==> src/rtl/clk_div_pkg.sv <==
// Shared definitions for the run-time clock divider.
//
// Contents:
//   DefaultWidth - default width of the ratio field
//   DefaultRatio - default divide ratio loaded at reset
//   state_e      - controller state encoding
//   ratio_ok()   - true when a ratio is usable (non-zero)

package clk_div_pkg;

  localparam int unsigned DefaultWidth = 8;
  localparam int unsigned DefaultRatio = 4;

  typedef enum logic [1:0] {
    ST_IDLE,   // stopped, clk_out held low, ratio writable directly
    ST_RUN,    // dividing, no change pending
    ST_PEND,   // dividing, new ratio waits for the end of the period
    ST_DRAIN   // stop requested, finishing the current period
  } state_e;

  // A zero ratio would never wrap the counter, so it is rejected.
  function automatic logic ratio_ok(input logic [DefaultWidth-1:0] n);
    return n != '0;
  endfunction

endpackage

==> src/rtl/clk_div_core.sv <==
// Divide-by-N datapath: phase counter, output toggle flop and tick strobe.
//
// Ports:
//   clk     - system clock, rising edge
//   rst     - asynchronous active-high reset
//   run     - count while high; when low the counter and clk_out are cleared
//   ratio   - half-period length in clk cycles (never 0)
//   clk_out - divided clock, registered
//   tick    - registered, high in the cycle clk_out takes its new value
//   fall    - combinational: this edge drives clk_out 1->0 (end of a period)
//   wrap    - combinational: the counter is on the last cycle of a phase

module clk_div_core #(
  parameter int unsigned W = 8
) (
  input  logic         clk,
  input  logic         rst,
  input  logic         run,
  input  logic [W-1:0] ratio,
  output logic         clk_out,
  output logic         tick,
  output logic         fall,
  output logic         wrap
);

  logic [W-1:0] cnt_q;

  assign wrap = (cnt_q == ratio - W'(1));
  assign fall = run && wrap && clk_out;

  always_ff @(posedge clk or posedge rst) begin
    if (rst) begin
      cnt_q   <= '0;
      clk_out <= 1'b0;
      tick    <= 1'b0;
    end else if (!run) begin
      // Only reached with clk_out already low, so this never makes a pulse.
      cnt_q   <= '0;
      clk_out <= 1'b0;
      tick    <= 1'b0;
    end else if (wrap) begin
      cnt_q   <= '0;
      clk_out <= ~clk_out;
      tick    <= 1'b1;
    end else begin
      cnt_q   <= cnt_q + W'(1);
      tick    <= 1'b0;
    end
  end

endmodule

==> src/rtl/clk_div_ctrl.sv <==
// Run-time controller for the divide-by-N clock generator.
// Accepts new ratios over a valid/ready handshake and applies them only at the
// end of a full output period; starts and stops the divided clock cleanly.
//
// Ports:
//   clk       - system clock, rising edge
//   rst       - asynchronous active-high reset
//   en        - run request, level sensitive
//   cfg_valid - new ratio offered
//   cfg_n     - offered ratio (clk_out toggles every cfg_n clk cycles)
//   cfg_ready - controller can accept a ratio this cycle
//   clk_out   - divided clock, registered
//   tick      - one-cycle pulse in the cycle clk_out changes
//   busy      - ratio change pending or stop draining
//   err       - one-cycle pulse after an accepted zero ratio

module clk_div_ctrl
  import clk_div_pkg::*;
#(
  parameter int unsigned W     = DefaultWidth,
  parameter int unsigned DEF_N = DefaultRatio
) (
  input  logic         clk,
  input  logic         rst,
  input  logic         en,
  input  logic         cfg_valid,
  input  logic [W-1:0] cfg_n,
  output logic         cfg_ready,
  output logic         clk_out,
  output logic         tick,
  output logic         busy,
  output logic         err
);

  state_e       state_q;
  logic [W-1:0] ratio_q;
  logic [W-1:0] pend_n_q;
  logic         pend_q;

  logic accept;
  logic cfg_zero;
  logic run;
  logic fall;
  logic wrap;
  logic drain_low_done;

  assign accept   = cfg_valid && cfg_ready;
  assign cfg_zero = (cfg_n == '0);

  // Stopping while clk_out is low: the low phase ends without a rise.
  assign drain_low_done = (state_q == ST_DRAIN) && !clk_out && wrap;
  assign run            = (state_q != ST_IDLE) && !drain_low_done;

  assign cfg_ready = ((state_q == ST_IDLE) || (state_q == ST_RUN)) && !pend_q;
  assign busy      = (state_q == ST_PEND) || (state_q == ST_DRAIN);

  clk_div_core #(
    .W (W)
  ) u_core (
    .clk     (clk),
    .rst     (rst),
    .run     (run),
    .ratio   (ratio_q),
    .clk_out (clk_out),
    .tick    (tick),
    .fall    (fall),
    .wrap    (wrap)
  );

  always_ff @(posedge clk or posedge rst) begin
    if (rst) begin
      state_q  <= ST_IDLE;
      ratio_q  <= W'(DEF_N);
      pend_n_q <= '0;
      pend_q   <= 1'b0;
      err      <= 1'b0;
    end else begin
      err <= accept && cfg_zero;
      unique case (state_q)
        ST_IDLE: begin
          // Nothing is running, so a new ratio can be used right away.
          if (accept && !cfg_zero) ratio_q <= cfg_n;
          if (en) state_q <= ST_RUN;
        end
        ST_RUN: begin
          // A handshake wins over a simultaneous en fall; the change rides
          // along into DRAIN.
          if (accept && !cfg_zero) begin
            pend_n_q <= cfg_n;
            pend_q   <= 1'b1;
            state_q  <= en ? ST_PEND : ST_DRAIN;
          end else if (!en) begin
            state_q <= ST_DRAIN;
          end
        end
        ST_PEND: begin
          if (fall) begin
            ratio_q <= pend_n_q;
            pend_q  <= 1'b0;
            state_q <= en ? ST_RUN : ST_DRAIN;
          end else if (!en) begin
            state_q <= ST_DRAIN;
          end
        end
        ST_DRAIN: begin
          if (fall || drain_low_done) begin
            if (pend_q) ratio_q <= pend_n_q;
            pend_q  <= 1'b0;
            state_q <= ST_IDLE;
          end
        end
        default: state_q <= ST_IDLE;
      endcase
    end
  end

endmodule

==> config.mk <==
export PLATFORM = asap7
export DESIGN_NAME = clk_div_ctrl
export DESIGN_NICKNAME = d
export VERILOG_FILES = /design/src/rtl/clk_div_pkg.sv /design/src/rtl/clk_div_core.sv /design/src/rtl/clk_div_ctrl.sv
export SDC_FILE = /design/constraint.sdc
export NUM_CORES = 1
export LEC_CHECK = 0
export BUFFER_PORTS_ARGS = -buffer_cell BUFx2_ASAP7_75t_R
export CAP_MARGIN = 20
export CORE_MARGIN = 0.75
export CORE_UTILIZATION = 65
export CORNER = BC
export DETAILED_ROUTE_END_ITERATION = 6
export PLACE_DENSITY = 0.95
export SLEW_MARGIN = 10
export SYNTH_ARGS = -nofsm -noshare
export SYNTH_HDL_FRONTEND = slang
export SYNTH_HIERARCHICAL = 1
export SYNTH_MINIMUM_KEEP_SIZE = 0
export SYNTH_SLANG_ARGS = --single-unit
==> constraint.sdc <==
# times in ps, capacitances in fF
create_clock -name clk -period 990 [get_ports clk]
set_input_delay 148.5 -clock clk [delete_from_list [all_inputs] [get_ports clk]]
set_output_delay 148.5 -clock clk [all_outputs]
set_load 1 [all_outputs]
==> flow_summary.toml, run 1 <==
[yosys]
ys_seq_area_share_pct = 39.16
synth_comb_area_leader = "compound AO/OA/AOI/OAI gates"
ys_types = 33
yosys_warnings = 33
synth_seq_cells = 30
synth-simple-area-share_pct = 21.29
synth-compound-area-share_pct = 25.85
synth_fa_ha_area_share_pct = 0
synth.avg_cell_area_um2 = 0.1403
synthXorXnorAreaFrac_pct = 5.522
synthesis.instances = 207
synth_area_um2 = 29.04

[global_routing]
track_usage_pct = 9.503
grt_pass1_wl_um = 810
overflow = 0
first_global_vias = 1890
use_m4_pct = 2.952
grt_max_degree = 21
busiest_layer = "M3"
m3_usage_pct = 20.37
m2_usage_pct = 20.09

[power_and_ir_drop]
intPower_w = 0.00005251
p_leak_nw = 18.59
swShare_pct = 25.89
vdd_drop_max_uv = 797.1
p_seq_share_pct = 45.5
p_total_w = 0.00007087
combPwrFrac_pct = 5.5
pwr-share-clk_pct = 49.0
p_sw_w = 0.00001835
power_density_nw_per_um2 = 2163

[clock_network]
cts.sinks = 30
h-tree-depth = 2
root_buffer = "BUFx2"
clk_pin_slew_worst_paths_ps = 21
cts_hold_repair.buffers = 0
clock_latency_ps = 37
cts_resized = 0
postCtsSetupBuffers = 0
clk_path_buf_depth = 2
tritoncts = "done"
cts_inserted_buffers = 5

[floorplanning]
num_rows = 24
die-area_um2 = 66.98
initial_core_util_pct = 67.48
fp.dieH_um = 8.184
die_w_um = 8.184
core_area_um2 = 43.04
ios = 17

[sta]
setup_tns_ps = 0
relSlewSlack_pct = 58.52
min_period_ps = 393.3
fmax_ghz = 2.543
rsz0062_at_grt = "false"
fin_crit_sh_pct = 39.72
setup_viol = 0
worst_pin_slew_ps = 132.7
finalHoldViolations = 0
final_max_slew_viol_count = 0
clock_skew_ps = 3.480

[place]
placed_area_um2 = 31.92
portBuffers = 16
place_congestion = 0.5557
dp_hpwl_um = 349.2

[drt]
routed_wl_um = 463
routedWlPerCell_um = 1.559
drtAntennaViolNets = 0
wl_m4_um = 44
drc = 0
wirelength_m2_um = 159
first_pass_iters = 2
vias = 1977
via_per_inst = 6.657
wl_m3_um = 247
drt-initial-drc-count = 53

[finish]
diodes = 0
fillers = 181
finalInstanceArea_um2 = 32.76
nets = 260
area_growth_pct = 12.80
layout-drive-gt1-share_pct = 32.13

[outcome]
status = "finished clean"

[worst_setup_path]
worst_ep_arrival_time_ps = 415
end_kind = "flop"
path_max_fanout = 10
cpPeakStageDelay_ps = 48
critPathBufInv = 1
cpLargestDelayFamily = "simple AND/OR/NAND/NOR gates"
crit_path_start_kind = "flop"
crit_top_cell = "AND2x2"
worstPathRequired_ps = 1012
cp_slowest_cell = "OR5x1"
critPathKind = "flop to flop"
cp_cell_sequence = "INVx1 > OR5x1 > OR4x2 > AND2x2 > AND5x1 > AND2x2 > AND4x1 > AOI21x1 > AND3x2 > AND2x2 > AO31x2 > AOI21x1 > OAI21x1"

[job]
cap_violations = 0

[min_path]
hold_class = "flop to flop"
## worst paths after layout
path | startpoint | endpoint | slack, ps | depth (start not counted)
max | ratio_q[0] | ratio_q[1] | 597 | 13
max reg2reg | ratio_q[0] | ratio_q[1] | 597 | 13
min reg2reg | pend_n_q[0] | pend_n_q[0] | 39 | 1
max in group asynchronous | rst | ratio_q[2] | 799 | 2
min in group asynchronous | rst | u_core/clk_out | 122 | 2
min | pend_n_q[0] | pend_n_q[0] | 39 | 1
## worst register-to-register path, stage delays in order (launching register included)
cell         delay, ps
DFFASRHQNx1         47
INVx1               19
OR5x1               49
OR4x2               38
AND2x2              15
AND5x1              20
AND2x2              19
AND4x1              15
AOI21x1             13
AND3x2              26
AND2x2              19
AO31x2              35
AOI21x1             42
OAI21x1             21
## sequential cells by signal, summed over array words and instances, names as in the netlist
| register | cells |
|---|---|
| pend_q | 1 |
| u_core/cnt_q | 8 |
| pend_n_q | 8 |
| u_core/clk_out | 1 |
| err | 1 |
| ratio_q | 8 |
| state_q | 2 |
| u_core/tick | 1 |
## cells by family after synthesis
family,Yosys count
buf+inv,41
flops,30
other cells,2
xor+xnor,10
simple gates,67
compound gates,57
## layer usage
| layer | up-vias | part of all wire, % |
|---|---|---|
| M5 | 0 | 2.6 |
| M1 | 749 | - |
| M7 | - | 0 |
| M6 | 0 | 0 |
| M4 | 17 | 9.5 |
| M3 | 128 | 53 |
| M2 | 1083 | 34 |
## cell type report
| cell class | count | area, µm² | area share [%] |
|---|---|---|---|
| tie | 30 | 1.312 | 4.005 |
| timing repair buffer | 16 | 1.166 | 3.560 |
| multi-input combinational | 134 | 15.29 | 46.68 |
| inverter | 31 | 1.371 | 4.183 |
| sequential | 30 | 11.37 | 34.71 |
| tap | 48 | 1.400 | 4.272 |
| clock buffer | 8 | 0.8456 | 2.581 |
## cells in the final DEF (no fill, tap or decap), types with 2 or more instances in the layout
master / n
OR5x1: 2
NAND2x1: 14
TIEHIx1: 30
OR4x2: 2
AOI21x1: 7
OAI21x1: 18
OR3x1: 9
INVx1: 30
AND4x1: 3
XOR2x2: 4
AO21x1: 6
OR2x2: 8
OR4x1: 3
AND3x1: 9
OA211x2: 2
XNOR2x2: 6
OA21x2: 11
AND2x2: 12
NOR2x1: 2
DFFASRHQNx1: 30
BUFx2: 22
AO211x2: 8
## power by group through the flow
| stage | Clock [W] | Sequential [W] | Combinational (W) |
|---|---|---|---|
| floorplan | 0 | 0.0000333 | 0.00000210 |
| finish | 0.0000347 | 0.0000323 | 0.00000389 |
| detailed placement | 0 | 0.0000333 | 0.00000380 |
| global placement | 0 | 0.0000333 | 0.00000378 |
| CTS | 0.0000349 | 0.0000323 | 0.00000382 |
| global route | 0.0000361 | 0.0000323 | 0.00000419 |
## synth_stat cells (all sizes together)
cell type  count  area [µm²]
AND2          12       1.050
AND3          10      0.8894
AND4           3      0.3062
AND5           1      0.1166
AO21           6      0.5249
AO211          8       1.866
AO221          1      0.1458
AO31           1      0.2333
AO32           1      0.1166
AOI21          7      0.8165
AOI22          1      0.1458
AOI221         1      0.2041
BUF           10      0.9185
DFFASRHQN     30       11.37
INV           31       1.371
NAND2         14       1.225
NOR2           2      0.1750
NOR3           1      0.1604
OA21          11       1.123
OA211          2      0.2333
OAI21         18       2.100
OR2            8      0.6998
OR3            9      0.7873
OR4            5      0.5395
OR5            2      0.2333
TIEHI          2     0.08748
XNOR2          6      0.9623
XOR2           4      0.6415
## stage by stage
stage | hold slack (ps) | setup slack (ps) | utilization [%] | instances
floorplan | 37.15 | 630.8 | - | 235
global placement | 37.96 | 616.1 | 74.15 | 289
detailed placement | 38.55 | 609.7 | 74.15 | 289
CTS | 38.57 | 604.4 | 76.12 | 297
global route | 40.48 | 587.4 | 76.12 | 297
finish | 38.85 | 596.7 | 76.12 | 297
Note: power is estimated with default switching activity, not from simulation.
==> run 2, diff against run 1 <==
ABC_AREA = 1   (was not set)
CORE_UTILIZATION = 55   (was 65)
PLACE_DENSITY = 0.86   (was 0.95)
clock period = 321 ps   (was 990 ps; I/O delays follow)
==> run 2 against run 1 <==
- sequential power increased to 8.4 times the previous value
- register-to-register slack got worse by 590 ps
- global-route usage shrank 2.0 points
- power rose to 16 times the previous value
- sequential share of layout area fell by 5.9 points
- cell area rose by 20%
- combinational power increased to 200 times the previous value
- maximum frequency grew 26%
- largest cell class unchanged
==> flow_summary.toml, run 2 <==
[floorplanning]
die_w_um = 9.303
num_rows = 28
die-area_um2 = 86.55
initial_core_util_pct = 56.97
ios = 17
fp.dieH_um = 9.303
core_area_um2 = 58.79

[clock_network]
clk_path_buf_depth = 2
clock_latency_ps = 36
clk_pin_slew_worst_paths_ps = 21
cts.sinks = 30
cts_inserted_buffers = 5
tritoncts = "done"
root_buffer = "BUFx2"
h-tree-depth = 2

[drt]
wl_m4_um = 22
routedWlPerCell_um = 1.361
first_pass_iters = 3
drt-initial-drc-count = 44
vias = 2178
drtAntennaViolNets = 0
wirelength_m2_um = 182
routed_wl_um = 513
wl_m3_um = 298
via_per_inst = 5.777
drc = 0
highest_layer = "M5"

[finish]
reg_top3 = "pend_n_q x8, ratio_q x8, u_core/cnt_q x8"
finalNonFillerCells = 377
mostFrequentLayoutCell = "NOR2x1"
diodes = 0
nets = 334
layout-drive-gt1-share_pct = 26.48
area_growth_pct = 17.76
layout_common_cells = "NOR2x1 (41), NAND2x1 (34), DFFASRHQNx1 (30), TIEHIx1 (30), INVx1 (29)"
fillers = 301
finalInstanceArea_um2 = 39.44

[yosys]
synth.avg_cell_area_um2 = 0.1303
ys_top_cells_by_area = "DFFASRHQNx1 (34%), NOR2x1 (11%), NAND2x1 (8.9%)"
synth.top_cell.area_share_pct = 33.96
synthesis.instances = 257
synth_most_common_cell = "NOR2x1"
yosys_most_used_dff = "DFFASRHQNx1"
synth_area_um2 = 33.49
synth_seq_cells = 30
synth_common_cells = "NOR2x1 (42), NAND2x1 (34), INVx1 (33)"
yosys.area.top_type = "DFFASRHQNx1"
ys_seq_area_share_pct = 33.96
ys_types = 30
yosys_warnings = 33
synthArstFlopShare_pct = 100.0

[min_path]
hold_class = "primary input to asynchronous set/reset pin"

[place]
place_congestion = 0.5382
portBuffers = 16
dp_hpwl_um = 401.1
placed_cells = 361
placed_area_um2 = 37.75

[global_routing]
first_global_vias = 2144
grt_max_degree = 22
grt_pass1_wl_um = 858
overflow = 0
track_usage_pct = 7.474

[sta]
worst_pin_slew_ps = 125.1
fin_crit_sh_pct = 97.00
setup_viol = 0
fmax_ghz = 3.212
relSlewSlack_pct = 60.91
finalHoldViolations = 0
worst_hold_slack_ps = 23.10
min_period_ps = 311.4
clock_skew_ps = 4.011
setup_tns_ps = 0
final_max_slew_viol_count = 0

[worst_setup_path]
path_max_fanout = 5
crit_path_start_kind = "flop"
critical_path.endpoint = "ratio_q[3]"
r2r_slack_ps = 10
r2r-end = "ratio_q[3]"
reg2regPathDepth = 16
timing.rr.start = "ratio_q[2]"
worst_ep_arrival_time_ps = 332
worstPathRequired_ps = 342
critPathKind = "flop to flop"
crit_start = "ratio_q[2]"
end_kind = "flop"

[power_and_ir_drop]
p_total_w = 0.001113
vdd_drop_max_uv = 6085
p_leak_nw = 20.90
power_density_nw_per_um2 = 28220

[outcome]
status = "finished clean"

[job]
cap_violations = 0
## run 2: per-layer routing
metal / track usage, % / vias to the layer above
M7: 0 / -
M6: 0 / 0
M5: 1.769 / 0
M4: 1.830 / 11
M3: 17.17 / 69
M2: 15.11 / 1196
M1: - / 902
## run 2: worst min path at each step
stage / from / end / slack (ps)
after CTS: rst / u_core/cnt_q[3] / 24
final: rst / u_core/clk_out / 23
after global placement: pend_q / pend_q / 46
after floorplan: pend_q / pend_q / 44
after global routing: rst / u_core/cnt_q[3] / 23
after detailed placement: pend_q / pend_q / 46
## run 2: power breakdown
part           leakage, nW  switching (W)  internal [W]
registers             3.36      0.0000558      0.000215
logic                 17.2       0.000436      0.000326
clock network        0.370      0.0000454     0.0000350
total                 20.9       0.000537      0.000576
## run 2: metrics by stage
stage	utilization [%]	setup slack [ps]
2_1_floorplan	-	0.2952
3_5_place_dp	64.21	0.6066
4_1_cts	65.23	10.65
6_report	67.09	9.640
5_1_grt	67.09	-1.152
3_3_place_gp	64.21	4.129
## run 2: cells by family (layout without fill, tap and decap cells)
family / Yosys count / in the layout / synth area share, %
and+or+nand+nor: 122 / 123 / 37.57
other: 2 / 30 / 0.2612
DFF: 30 / 30 / 33.96
xor gates and xnor gates: 9 / 9 / 4.354
buffers and inverters: 44 / 79 / 7.923
AOI/OAI and AO/OA: 50 / 50 / 15.93
## run 2: area by class of cell
cell class                      count  area [µm²]  area share, %
Inverter                           36       1.735          4.399
Clock buffer                        6      0.5395          1.368
Tap cell                           56       1.633          4.140
Multi-Input combinational cell    182       19.67          49.87
Timing Repair Buffer               37       3.178          8.059
Tie cell                           30       1.312          3.327
Sequential cell                    30       11.37          28.84
## run 2: timing repair
| item | in CTS | in global routing |
|---|---|---|
| setup buffers | 0 | 9 |
| hold buffers | 0 | 0 |
| endpoints found under the setup margin | 8 | 8 |
| cloned | 0 | 1 |
| pin swaps | 0 | 13 |
| gates resized for setup | 1 | 4 |
## run 2: worst max-delay path, cell delays in order, from the launching register on
cell,delay (ps)
DFFASRHQNx1,44
INVx2,17
BUFx6f,16
NOR3x1,15
AOI21x1,15
NOR2x2,11
XOR2x1,19
NAND2x1,14
NOR2x1,13
NAND2x1,14
OA21x2,18
AND3x1,21
NOR2x1,13
OAI21x1,14
AND2x6,27
NAND3x1,10
NAND2x1,12
==> run 3, diff against run 2 <==
REMOVE_ABC_BUFFERS = 1   (was not set)
==> run 3 against run 2 <==
- sequential power barely moved
- non-clock buffer count rose by 8
- maximum frequency fell by 1.6%
- clock power rose by 39%
- critical endpoint unchanged
- largest power group unchanged
- highest routed layer unchanged
==> flow_summary.toml, run 3 (synthesis gave the netlist of run 2 again) <==
[drt]
wl_m3_um = 286
via_per_inst = 5.795
wl_m4_um = 26
wirelength_m2_um = 190
vias = 2237
highest_layer = "M5"
drc = 0
drtAntennaViolNets = 0
routedWlPerCell_um = 1.326
routed_wl_um = 512
drt-initial-drc-count = 14
first_pass_iters = 2

[power_and_ir_drop]
p_leak_nw = 21.68
power_density_nw_per_um2 = 29070
vdd_drop_max_uv = 6065
p_total_w = 0.001176

[finish]
layout-drive-gt1-share_pct = 28.79
layout_common_cells = "NOR2x1 (41), NAND2x1 (34), DFFASRHQNx1 (30), TIEHIx1 (30), INVx1 (29)"
nets = 341
area_growth_pct = 20.85
regArea_um2 = 11.37
finalNonFillerCells = 386
reg_top3 = "pend_n_q x8, ratio_q x8, u_core/cnt_q x8"
final_util_pct = 68.85
multi_input_area_um2 = 19.62
fillers = 305
mostFrequentLayoutCell = "NOR2x1"
diodes = 0

[worst_setup_path]
worstPathRequired_ps = 345
crit_path_start_kind = "flop"
critPathKind = "flop to flop"
path_max_fanout = 7
crit_start = "ratio_q[1]"
end_kind = "flop"
worst_ep_arrival_time_ps = 341
timing.rr.start = "ratio_q[1]"

[sta]
worst_hold_slack_ps = 21.52
relSlewSlack_pct = 60.28
min_period_ps = 316.5
fmax_ghz = 3.159
worst_pin_slew_ps = 127.1
final_max_slew_viol_count = 0
rsz0062_at_grt = "true"
clock_skew_ps = 4.107
finalHoldViolations = 0
fin_crit_sh_pct = 98.61
setup_viol = 0
setup_ws_ps = 4.458

[place]
placed_cells = 369
portBuffers = 16
dp_slack_ps = -0.08210
place_congestion = 0.5368
dp_hpwl_um = 407.9

[floorplanning]
die_w_um = 9.303
die-area_um2 = 86.55
initial_core_util_pct = 56.97
core_area_um2 = 58.79
fp.dieH_um = 9.303
ios = 17
num_rows = 28

[clock_network]
clock_latency_ps = 37
cts_hold_repair.buffers = 0
h-tree-depth = 2
clk_path_buf_depth = 2
clk_pin_slew_worst_paths_ps = 22
cts.sinks = 30
cts_inserted_buffers = 5
root_buffer = "BUFx2"
tritoncts = "done"

[min_path]
hold_class = "primary input to asynchronous set/reset pin"

[global_routing]
overflow = 0
first_global_vias = 2185
grt_max_degree = 22
track_usage_pct = 7.865
grt_pass1_wl_um = 901

[outcome]
status = "finished clean"

[job]
cap_violations = 0
[run 3: what timing repair did]
action | in CTS | in global routing
endpoints found under the setup margin | 7 | 8
setup buffers | 3 | 7
gates resized for setup | 3 | 7
pin swaps | 4 | 16
gates cloned | 0 | 0
[run 3: final timing paths]
check                                  end  slack (ps)  depth (start not counted)
setup / recovery                ratio_q[3]           4                         18
hold / removal             u_core/cnt_q[3]          22                          2
setup reg to reg                ratio_q[3]           4                         18
hold reg to reg                 ratio_q[6]          47                          3
max in group asynchronous       ratio_q[2]         230                          2
min in group clk               pend_n_q[6]          25                          2
[run 3: area by class of cell]
type	count	share of cell area [%]
Clock buffer	8	2.197
Inverter	36	4.215
Multi-Input combinational cell	181	48.49
Sequential cell	30	28.10
Tap cell	56	4.035
Tie cell	30	3.242
Timing Repair Buffer	45	9.726
[run 3: critical path, cell delays in order, from the launching register on]
cell         delay, ps
DFFASRHQNx1         44
INVx2               12
BUFx6f              17
XNOR2x2             27
NAND2x1              9
NAND2x1              9
OAI21x1              7
NOR2x1              11
NAND2x1             15
NOR2x1              15
NAND2x1             13
OA21x2              18
AND3x1              22
NOR2x1              13
OAI21x1             11
AND2x4              22
BUFx12f             15
NAND3x1              9
NAND2x1             10
[run 3: layer usage]
metal,global-route usage (%),up-vias
M7,0,-
M6,0,0
M5,2.015,0
M4,2.299,11
M3,18.04,77
M2,15.45,1234
M1,-,915
[run 3: power breakdown]
group	switching, W	internal [W]
clock network	0.0000492	0.0000627
registers	0.0000528	0.000215
logic	0.000444	0.000353
total	0.000546	0.000630
[run 3: per-stage QoR]
stage	TNS (ps)	area, µm²
detailed placement	-0.08210	38.32
global route	-26.61	40.47
global placement	0	38.32
floorplan	-207.4	33.71
CTS	0	39.56
finish	0	40.47
